<file path="config.mk">
export PLATFORM = asap7
export DESIGN_NAME = demux1to4_stream
export DESIGN_NICKNAME = d
export VERILOG_FILES = /design/src/rtl/demux1to4_stream.sv
export SDC_FILE = /design/constraint.sdc
export NUM_CORES = 1
export LEC_CHECK = 0
export ABC_CLOCK_PERIOD_IN_PS = 410
export BUFFER_PORTS_ARGS = -buffer_cell BUFx4_ASAP7_75t_R
export CAP_MARGIN = 10
export CORE_MARGIN = 2
export CORE_UTILIZATION = 43
export CORNER = BC
export CTS_BUF_LIST = BUFx4_ASAP7_75t_R BUFx8_ASAP7_75t_R BUFx16f_ASAP7_75t_R
export DETAILED_ROUTE_END_ITERATION = 16
export PLACE_DENSITY = 0.68
export SLEW_MARGIN = 10
export SYNTH_ARGS = -nofsm -noshare
export SYNTH_HDL_FRONTEND = slang
export SYNTH_SLANG_ARGS = --single-unit
</file>
<file path="constraint.sdc">
# times in ps, capacitances in fF
create_clock -name clk -period 410 [get_ports clk]
set_input_delay 82 -clock clk [delete_from_list [all_inputs] [get_ports clk]]
set_output_delay 82 -clock clk [all_outputs]
set_load 2 [all_outputs]
</file>
<file path="src/rtl/demux1to4_stream.sv">
// demux1to4_stream: registered 1:4 stream demux with select or round-robin routing
module demux1to4_stream #(
  parameter int WIDTH = 8
) (
  input  logic             clk,
  input  logic             rst_n,
  input  logic             rr_mode,
  input  logic             in_valid,
  output logic             in_ready,
  input  logic [1:0]       in_sel,
  input  logic [WIDTH-1:0] in_data,
  output logic [3:0]       out_valid,
  input  logic [3:0]       out_ready,
  output logic [WIDTH-1:0] out_data0,
  output logic [WIDTH-1:0] out_data1,
  output logic [WIDTH-1:0] out_data2,
  output logic [WIDTH-1:0] out_data3,
  output logic [1:0]       rr_ptr
);
  logic [3:0]       valid_q, valid_d;
  logic [WIDTH-1:0] data_q [4];
  logic [WIDTH-1:0] data_d [4];
  logic [1:0]       ptr_q, ptr_d;
  logic [1:0]       tgt;
  logic             accept;
  // route, accept, drain and pointer advance for the next edge
  always_comb begin
    tgt      = rr_mode ? ptr_q : in_sel;
    in_ready = ~valid_q[tgt] | out_ready[tgt];
    accept   = in_valid & in_ready;
    valid_d  = valid_q & ~out_ready;
    data_d   = data_q;
    if (accept) begin
      valid_d[tgt] = 1'b1;
      data_d[tgt]  = in_data;
    end
    ptr_d = !rr_mode ? 2'd0 : accept ? ptr_q + 2'd1 : ptr_q;
  end
  // holding registers and pointer; reset drops every held word
  always_ff @(posedge clk or negedge rst_n) begin
    if (!rst_n) begin
      valid_q <= '0;
      ptr_q   <= '0;
      data_q  <= '{default: '0};
    end else begin
      valid_q <= valid_d;
      ptr_q   <= ptr_d;
      data_q  <= data_d;
    end
  end
  assign out_valid = valid_q;
  assign out_data0 = data_q[0];
  assign out_data1 = data_q[1];
  assign out_data2 = data_q[2];
  assign out_data3 = data_q[3];
  assign rr_ptr    = rr_mode ? ptr_q : 2'd0;
endmodule

</file>
* Yosys cells after proc, flatten, opt, wreduce, memory -nomap -nowiden *
Cells that the tools add are included.

storage, ports and cells
  register bits = 38
  input bits = 18
  output and inout bits = 39
  logic and storage cells = 35

operators by class
  add/sub/neg operators = 1
  $lt $le $gt $ge = 4
  equal/unequal tests = 1
  muxes and demuxes = 14
  bitwise gates (word level) = 7
  reductions and logical operators = 2

operator list
  cell                                                                                 number
  32-bit bitwise mux                                                                   1
  8-bit demux with 2-bit select                                                        1
  2-bit two-way mux                                                                    4
  8-bit two-way mux                                                                    1
  4-bit bitwise AND                                                                    1
  1-bit binary-select mux with 2-bit select                                            2
  4-bit two-way mux                                                                    1
  4-bit NOT                                                                            1
  4-bit OR                                                                             1
  3-bit greater-or-equal comparator, second input constant                             1
  2-bit by 3-bit less-than comparator with 1-bit output, second input constant         1
  3-bit by 1-bit less-than comparator with 1-bit output, second input constant         1
  1-bit two-way mux                                                                    3
  2-bit NOT with 3-bit output                                                          1
  2-bit by 1-bit adder with 2-bit output, second input constant                        1
  1-bit demux with 2-bit select                                                        1
  2-bit by 1-bit greater-or-equal comparator with 1-bit output, second input constant  1
  1-bit logical AND                                                                    2
  2-bit by 1-bit inequality test with 1-bit output, second input constant              1
  1-bit bitwise AND                                                                    1
  1-bit NOT                                                                            1
  1-bit OR                                                                             1

* Depth between registers and ports, before layout *
Gate-level depths: netlist (run 1).

  depth in word-level cells = 8
  mapped depth = 9

* Least setup slack after synthesis (run 1) *
Ideal clock, no wire load.

  kind = in2out
  start = input rr_mode
  end = output in_ready
  arrival = 175.8 ps
  data required time = 328.0 ps
  path slack = 152.2 ps
  stages = 5
  path buffers = 0
  cell sequence = INVx3 -> AND2x4 -> OR4x2 -> AO21x1 -> AND2x2

between the ends
  longest elaborated chain between the ends = 5

RTL lines
  element                                    line  source
  start: declaration                         7     input logic rr_mode,
  2-bit two-way mux (*)                      28    tgt = rr_mode ? ptr_q : in_sel;
  1-bit binary-select mux with 2-bit select  29    in_ready = ~valid_q[tgt] | out_ready[tgt];
  1-bit two-way mux (not written as such)    29
  1-bit NOT                                  29
  1-bit OR (*)                               29
  end: declaration                           9     output logic in_ready,

Every way passes the cells marked *; elsewhere a longest branch is shown, timed or not. The select of a mux whose other input is x is not followed.

* Final worst setup path (run 1) *
Same ends and word-level chain as after synthesis.

==> results of run 1 <==
registers in the layout (all words and copies together) (netlist names):
register and count:
out_valid 4, ptr_q 2, out_data1 8, out_data3 8
out_data0 8, out_data2 8
report_power, final:
group | internal (mW) | leakage, nW | total (mW) | switching, mW
logic | 0.108 | 13.3 | 0.183 | 0.0751
clock network | 0.0420 | 0.582 | 0.0870 | 0.0450
registers | 0.173 | 4.61 | 0.199 | 0.0260
total | 0.323 | 18.5 | 0.469 | 0.146
cell families (layout without fill, tap and decap cells):
family                 Yosys count  in the layout
AO/OA/AOI/OAI                   43             43
other                            1             38
buffers and inverters           51            107
AND/OR/NAND/NOR                 53             53
flip-flops                      38             38
per-layer routing:
metal	vias up	part of all wire [%]	global-route usage, %
M3	111	44	8.877
M1	713	-	-
M4	35	11	2.171
M5	0	6.9	1.878
M7	-	0	0
M2	996	38	10.59
M6	0	0	0
worst paths after layout:
check | startpoint | endpoint | slack [ps] | depth (start not counted)
worst max-delay path | rr_mode | in_ready | 107 | 7
worst min-delay path | out_valid[0]$_DFF_PN0_ | out_valid[0]$_DFF_PN0_ | 38 | 1
worst max register to register | ptr_q[0]$_DFFE_PN0P_ | out_data1[4]$_DFFE_PN0P_ | 176 | 7
worst min register to register | out_valid[0]$_DFF_PN0_ | out_valid[0]$_DFF_PN0_ | 38 | 1
max in group asynchronous | rst_n | ptr_q[1]$_DFFE_PN0P_ | 337 | 1
min in group asynchronous | rst_n | out_data3[5]$_DFFE_PN0P_ | 46 | 1
cell usage after synthesis:
master        n  area [sq um]
BUFx3         2        0.1750
AND2x4        1        0.1458
AO31x2        1        0.2333
INVx3         3        0.2187
AO21x1        4        0.3499
INVx1        39         1.706
AND3x1        1       0.08748
INVx4         1       0.08748
NAND2x1      35         3.062
OR2x2         1       0.08748
AOI21x1       1        0.1166
NAND3x1       1        0.1604
TIEHIx1       1       0.04374
BUFx12f       1        0.2624
DFFASRHQNx1  38         14.41
NOR2x2        1        0.1458
OA211x2       1        0.1166
OR4x1         4        0.4082
OR4x2         1        0.1166
AND4x1        1        0.1021
NAND2x2       2        0.2916
AND2x2        2        0.1750
AND5x1        1        0.1166
OAI21x1       4        0.4666
NOR2x1        2        0.1750
BUFx6f        5        0.7290
OA21x2       32         3.266
worst max-delay path: cells and delay by family:
kind	cells	cell delay (ps)
and+or+nand+nor	3	65
AOI/OAI and AO/OA	1	24
buffers and inverters	3	48
through the flow:
step	instances	utilization, %	power, mW	instance area, sq um	setup slack (ps)
2_1_floorplan	223	-	0.3115	28.87	152.2
3_3_place_gp	327	58.81	0.3874	35.05	108.7
3_5_place_dp	327	58.81	0.3884	35.05	108.1
4_1_cts	335	60.13	0.4743	35.84	107.9
5_1_grt	335	60.13	0.4868	35.84	104.0
6_report	335	60.13	0.4694	35.84	107.2
area by class of cell:
cell class	instances	area (sq um)
Clock buffer	7	0.7144
Clock inverter	1	0.07290
Fill cell	358	23.77
Inverter	43	2.012
Multi-Input combinational cell	96	9.623
Sequential cell	38	14.41
Tap cell	56	1.633
Tie cell	38	1.662
Timing Repair Buffer	56	5.715
==> summary.txt, run 1 <==
Run status
  – Status: finished clean

Critical path
  – CP startpoint kind: input pin
  – CP arrival: 221 ps
  – CP required: 328 ps
  – Worst path max stage delay: 30 ps
  – Slowest cell on crit path: OR4x2
  – Crit Path Max Fanout: 5
  – Critical path, cell by cell: BUFx4 > INVx3 > AND2x4 > OR4x2 > AO21x1 > AND2x2 > BUFx4
  – CP Capture Type: output pin
  – CP most frequent cell: BUFx4
  – Critical path type: in -> out

Synthesis
  – Post-synthesis cell type count: 27
  – Post-Syn Instances: 186
  – Mapped Area: 27.25 sq um
  – Sequential share of the synthesized area: 52.86%
  – Largest family of logic cells by synthesized area: simple AND/OR/NAND/NOR gates
  – Syn Area/Cell: 0.1465 sq um
  – Compound-gate portion of the synthesized area: 16.69%
  – Xor and xnor area share after synthesis: 0%
  – Adder-cell area share of the yosys netlist: 0%
  – Synth Warn #: 1
  – Count of state elements after synthesis: 38
  – Simple-gate share of the synthesized area: 18.62%

Pwr
  – Power Density: 13100 mW/mm^2
  – Max VDD drop: 2.952 mV
  – Leak: 18.52 nW

Timing
  – Worst hold slack: 38.14 ps
  – Final period utilization: 73.86%
  – F_max: 3302 MHz
  – Final setup TNS: 0 ps
  – Actual slew at the worst max-slew pin: 124.0 ps
  – Max-slew violations: 0
  – Final min period: 302.8 ps
  – Final Setup Violations: 0
  – Worst Clk Skew: 2.050 ps
  – Max transition margin: 61.27%
  – Hold Fails Final Rpt: 0
  – RSZ-0062 raised after global routing: no

Global routing
  – GRT Overall Usage: 4.782%
  – Largest net degree at the start of global routing: 39
  – First-pass GRT wire length: 864 um
  – GR Overflow Total: 0
  – Vias in the first global route: 1703

Detailed routing
  – Routed Antenna Nets: 0
  – Drt first pass iters: 3
  – WL M4: 58 um
  – M2 WL: 203 um
  – DR vias: 1855
  – Drt drc: 0
  – Detail-routed via count per cell: 5.537
  – Drt wl/cell: 1.606 um
  – Iteration-0 DRC Markers: 44
  – DRT Wirelength: 538 um
  – WL M3: 238 um

Die
  – IO Count: 57
  – Initial Utilization: 45.72%
  – Rows: 28
  – Core region area: 59.60 sq um
  – Die H: 11.96 um
  – Chip width: 11.96 um
  – Die area: 143.0 sq um

Placed design
  – Post-DP HPWL: 417.1 um
  – Input/output buffers: 56
  – Gpl congestion: 0.5550

Cells and area
  – Layout cell share with drive strength beyond 1: 39.43%
  – # diodes: 0
  – Commonest non-fill, non-tap cells in the layout: BUFx4 (63), INVx1 (39), DFFASRHQNx1 (38), TIEHIx1 (38), NAND2x1 (35)
  – Synth-to-layout area growth: 31.51%
  – NumNets Final: 296
  – Commonest non-fill, non-tap cell in the layout: BUFx4

CTS
  – CTS tree: done
  – CTS Buf Count: 5
  – Latest clock arrival within the worst-skew pair: 41 ps
  – Clock-pin slew on the worst setup and hold paths: 17 ps
  – Clock tree buffer depth: 2
  – Post_cts resized: 0
  – CTS Hold Bufs: 0
  – Root buf cell: BUFx4
  – H-tree level count: 2
  – Buffer count from post-CTS setup fixing: 0
  – Clock sinks: 38

Min path
  – Worst Hold Class: reg -> reg

Job
  – Max cap viols: 0
No activity file was read; power rests on OpenSTA's default activity.
==> run 2: changes to the inputs <==
--- a/config.mk
+++ b/config.mk
@@ -5,7 +5,8 @@
 export SDC_FILE = /design/constraint.sdc
 export NUM_CORES = 1
 export LEC_CHECK = 0
-export ABC_CLOCK_PERIOD_IN_PS = 410
+export ABC_AREA = 1
+export ABC_CLOCK_PERIOD_IN_PS = 290
 export BUFFER_PORTS_ARGS = -buffer_cell BUFx4_ASAP7_75t_R
 export CAP_MARGIN = 10
 export CORE_MARGIN = 2
@@ -13,7 +14,7 @@
 export CORNER = BC
 export CTS_BUF_LIST = BUFx4_ASAP7_75t_R BUFx8_ASAP7_75t_R BUFx16f_ASAP7_75t_R
 export DETAILED_ROUTE_END_ITERATION = 16
-export PLACE_DENSITY = 0.68
+export PLACE_DENSITY = 0.66
 export SLEW_MARGIN = 10
 export SYNTH_ARGS = -nofsm -noshare
 export SYNTH_HDL_FRONTEND = slang
==> constraint.sdc (replaced) <==
# times in ps, capacitances in fF
create_clock -name clk -period 290 [get_ports clk]
set_input_delay 58 -clock clk [delete_from_list [all_inputs] [get_ports clk]]
set_output_delay 58 -clock clk [all_outputs]
set_load 2 [all_outputs]
==> run 2 against run 1 <==
Total power grew 89%. Sequential power up 45%. Critical path depth unchanged. Worst hold slack got worse by 16 ps. Via count increased by 37%. Combinational power rose to 2.6 times the previous value. Synthesized cell count increased by 39%. Global-route usage grew 0.64 points. Die area grew 28%. Design area grew 33%. Flip-flop and latch count is the same. Clock power is 32% higher.
==> summary.txt, run 2 <==
Run status
  – Status: finished clean

Synthesis
  – Post-Syn Instances: 259
  – Synth Warn #: 1
  – Syn Area/Cell: 0.1500 sq um
  – Most numerous cell in the Yosys netlist: OAI21x1
  – Mapped Area: 38.86 sq um
  – Sequential share of the synthesized area: 37.07%
  – Count of state elements after synthesis: 38
  – Ranking of synthesized cells by area: DFFASRHQNx1 (37%), OAI21x1 (14%), NAND3x1 (13%)
  – Synth top area share: 37.07%
  – Primary FF master, synth: DFFASRHQNx1
  – Asr flop ratio synth: 100.0%
  – Post-synth top cells: OAI21x1 (48), INVx1 (44), DFFASRHQNx1 (38), NAND3x1 (32), NAND2x2 (29)
  – Cell taking the most area after synthesis: DFFASRHQNx1
  – Post-synthesis cell type count: 20

Pwr
  – Sw Ratio: 41.37%
  – Leak: 22.97 nW
  – Internal Power: 520.4 uW
  – Max VDD drop: 5.252 mV
  – Power Density: 18690 mW/mm^2
  – Clock power frac: 13.0%
  – Comb pwr share: 54.5%
  – Sequential group share of total power: 32.5%
  – Net Sw Power: 367.2 uW

Cells and area
  – NumNets Final: 368
  – Layout cell share with drive strength beyond 1: 32.48%
  – Commonest non-fill, non-tap cells in the layout: BUFx4 (61), OAI21x1 (48), INVx1 (44)
  – Synth-to-layout area growth: 22.25%
  – # diodes: 0
  – Commonest non-fill, non-tap cell in the layout: BUFx4
  – Filler cells: 492
  – Post-Route Utilization: 54.76%

Critical path
  – Worst path max stage delay: 54 ps
  – Slowest cell on crit path: DFFASRHQNx1
  – Reg2reg end: out_data2[1]$_DFFE_PN0P_
  – Critical path, cell by cell: INVx1 > NAND2x1 > AOI21x1 > OAI21x1 > NAND2x1 > NAND2x1 > BUFx4
  – Worst reg2reg startpoint: ptr_q[0]$_DFFE_PN0P_
  – Worst path bufs/invs: 2
  – CP Capture Type: output pin
  – R2R depth: 9
  – Worst Setup EP: in_ready
  – CP required: 232 ps
  – Critical path type: reg -> out
  – CP arrival: 207 ps
  – Crit path from: ptr_q[0]$_DFFE_PN0P_
  – CP startpoint kind: flop
  – Cell family with most CP delay: flip-flops
  – Reg2reg setup slack: 65 ps
  – Crit Path Max Fanout: 6
  – CP most frequent cell: NAND2x1
  – Crit. path cell count: 7

Die
  – Die area: 182.4 sq um
  – IO Count: 57
  – Rows: 34
  – Chip width: 13.51 um
  – Die H: 13.51 um
  – Core region area: 86.75 sq um
  – Initial Utilization: 44.79%

Detailed routing
  – Routed Antenna Nets: 0
  – DR vias: 2550
  – Iteration-0 DRC Markers: 50
  – Drt first pass iters: 2
  – Drt drc: 0
  – Drt wl/cell: 1.852 um
  – DRT Wirelength: 776 um
  – Detail-routed via count per cell: 6.086

Timing
  – Final period utilization: 91.44%
  – Final min period: 265.2 ps
  – Hold Fails Final Rpt: 0
  – Worst Clk Skew: 2.675 ps
  – Max-slew violations: 0
  – Max transition margin: 71.13%
  – F_max: 3771 MHz
  – Setup ws final: 24.82 ps
  – Final setup TNS: 0 ps
  – Actual slew at the worst max-slew pin: 92.39 ps
  – Final Setup Violations: 0
  – RSZ-0062 raised after global routing: no

Global routing
  – Vias in the first global route: 2400
  – GR Overflow Total: 0
  – First-pass GRT wire length: 1281 um
  – Largest net degree at the start of global routing: 39
  – GRT Overall Usage: 5.420%

Job
  – Max cap viols: 0

CTS
  – Latest clock arrival within the worst-skew pair: 42 ps
  – CTS Buf Count: 5
  – CTS tree: done
  – Clock-pin slew on the worst setup and hold paths: 18 ps
  – Post_cts resized: 0
  – H-tree level count: 2
  – Buffer count from post-CTS setup fixing: 0
  – CTS Hold Bufs: 0
  – Clock tree buffer depth: 2
  – Clock sinks: 38
  – Root buf cell: BUFx4

Min path
  – Worst Hold Class: in -> async

Placed design
  – Post-DP HPWL: 608 um
  – Pre-CTS WS: 35.60 ps
  – Input/output buffers: 56
  – Gpl congestion: 0.5317
==> run 2: changes by cell type after synthesis, moves of 8 or more <==
cell     before  now
BUFx2         0    8
NAND2x2       2   29
NAND3x1       1   32
OA21x2       32    0
OAI21x1       4   48
NAND2x1      35   12
AOI21x1       1   14
==> run 2: power by group through the flow <==
stage / logic (mW) / registers [mW] / clock network, mW
CTS: 0.492 / 0.289 / 0.117
global placement: 0.489 / 0.293 / 0
global route: 0.511 / 0.292 / 0.123
detailed placement: 0.492 / 0.294 / 0
floorplan: 0.344 / 0.292 / 0
finish: 0.484 / 0.289 / 0.115
==> run 2: worst min path at each step <==
stage / slack [ps] / start / depth (start not counted) / to
3_3_place_gp: 44 / out_valid[0]$_DFF_PN0_ / 1 / out_valid[0]$_DFF_PN0_
5_1_grt: 24 / out_ready[0] / 2 / out_valid[0]$_DFF_PN0_
2_1_floorplan: 41 / out_valid[1]$_DFF_PN0_ / 1 / out_valid[1]$_DFF_PN0_
3_5_place_dp: 44 / out_valid[0]$_DFF_PN0_ / 1 / out_valid[0]$_DFF_PN0_
4_1_cts: 25 / out_ready[0] / 2 / out_valid[0]$_DFF_PN0_
6_report: 22 / rst_n / 1 / out_data1[7]$_DFFE_PN0P_
==> run 2: per-layer routing <==
metal,GRT usage (%),wire [um],vias to the layer above
M7,0,0,-
M6,0,0,0
M5,1.431,26,0
M4,2.359,69,30
M3,10.68,372,124
M2,11.96,308,1441
M1,-,-,955
==> run 2: kinds of logic (layout without fill, tap and decap cells) <==
family	Yosys count	count (layout)	share of synthesized area, %
flip-flops	38	38	37.07
other	1	38	0.1126
AO/OA/AOI/OAI	67	67	20.34
buffers and inverters	67	122	11.86
AND/OR/NAND/NOR	86	86	30.62
==> run 2: layout make-up <==
type / instances / area [sq um] / area share [%]
sequential: 38 / 14.41 / 30.33
inverter: 50 / 2.362 / 4.972
timing repair buffer: 64 / 6.590 / 13.87
tap: 68 / 1.983 / 4.174
multi-input combinational: 153 / 19.80 / 41.68
tie: 38 / 1.662 / 3.499
clock inverter: 3 / 0.1895 / 0.3990
clock buffer: 5 / 0.5103 / 1.074
==> run 2: per-stage QoR <==
step	power [mW]	hold WS (ps)	area, sq um	std cells
global placement	0.7821	43.68	46.80	411
floorplan	0.6354	40.78	40.47	296
global route	0.9257	23.97	47.50	419
detailed placement	0.7855	43.59	46.80	411
CTS	0.8984	25.40	47.50	419
finish	0.8876	21.86	47.50	419
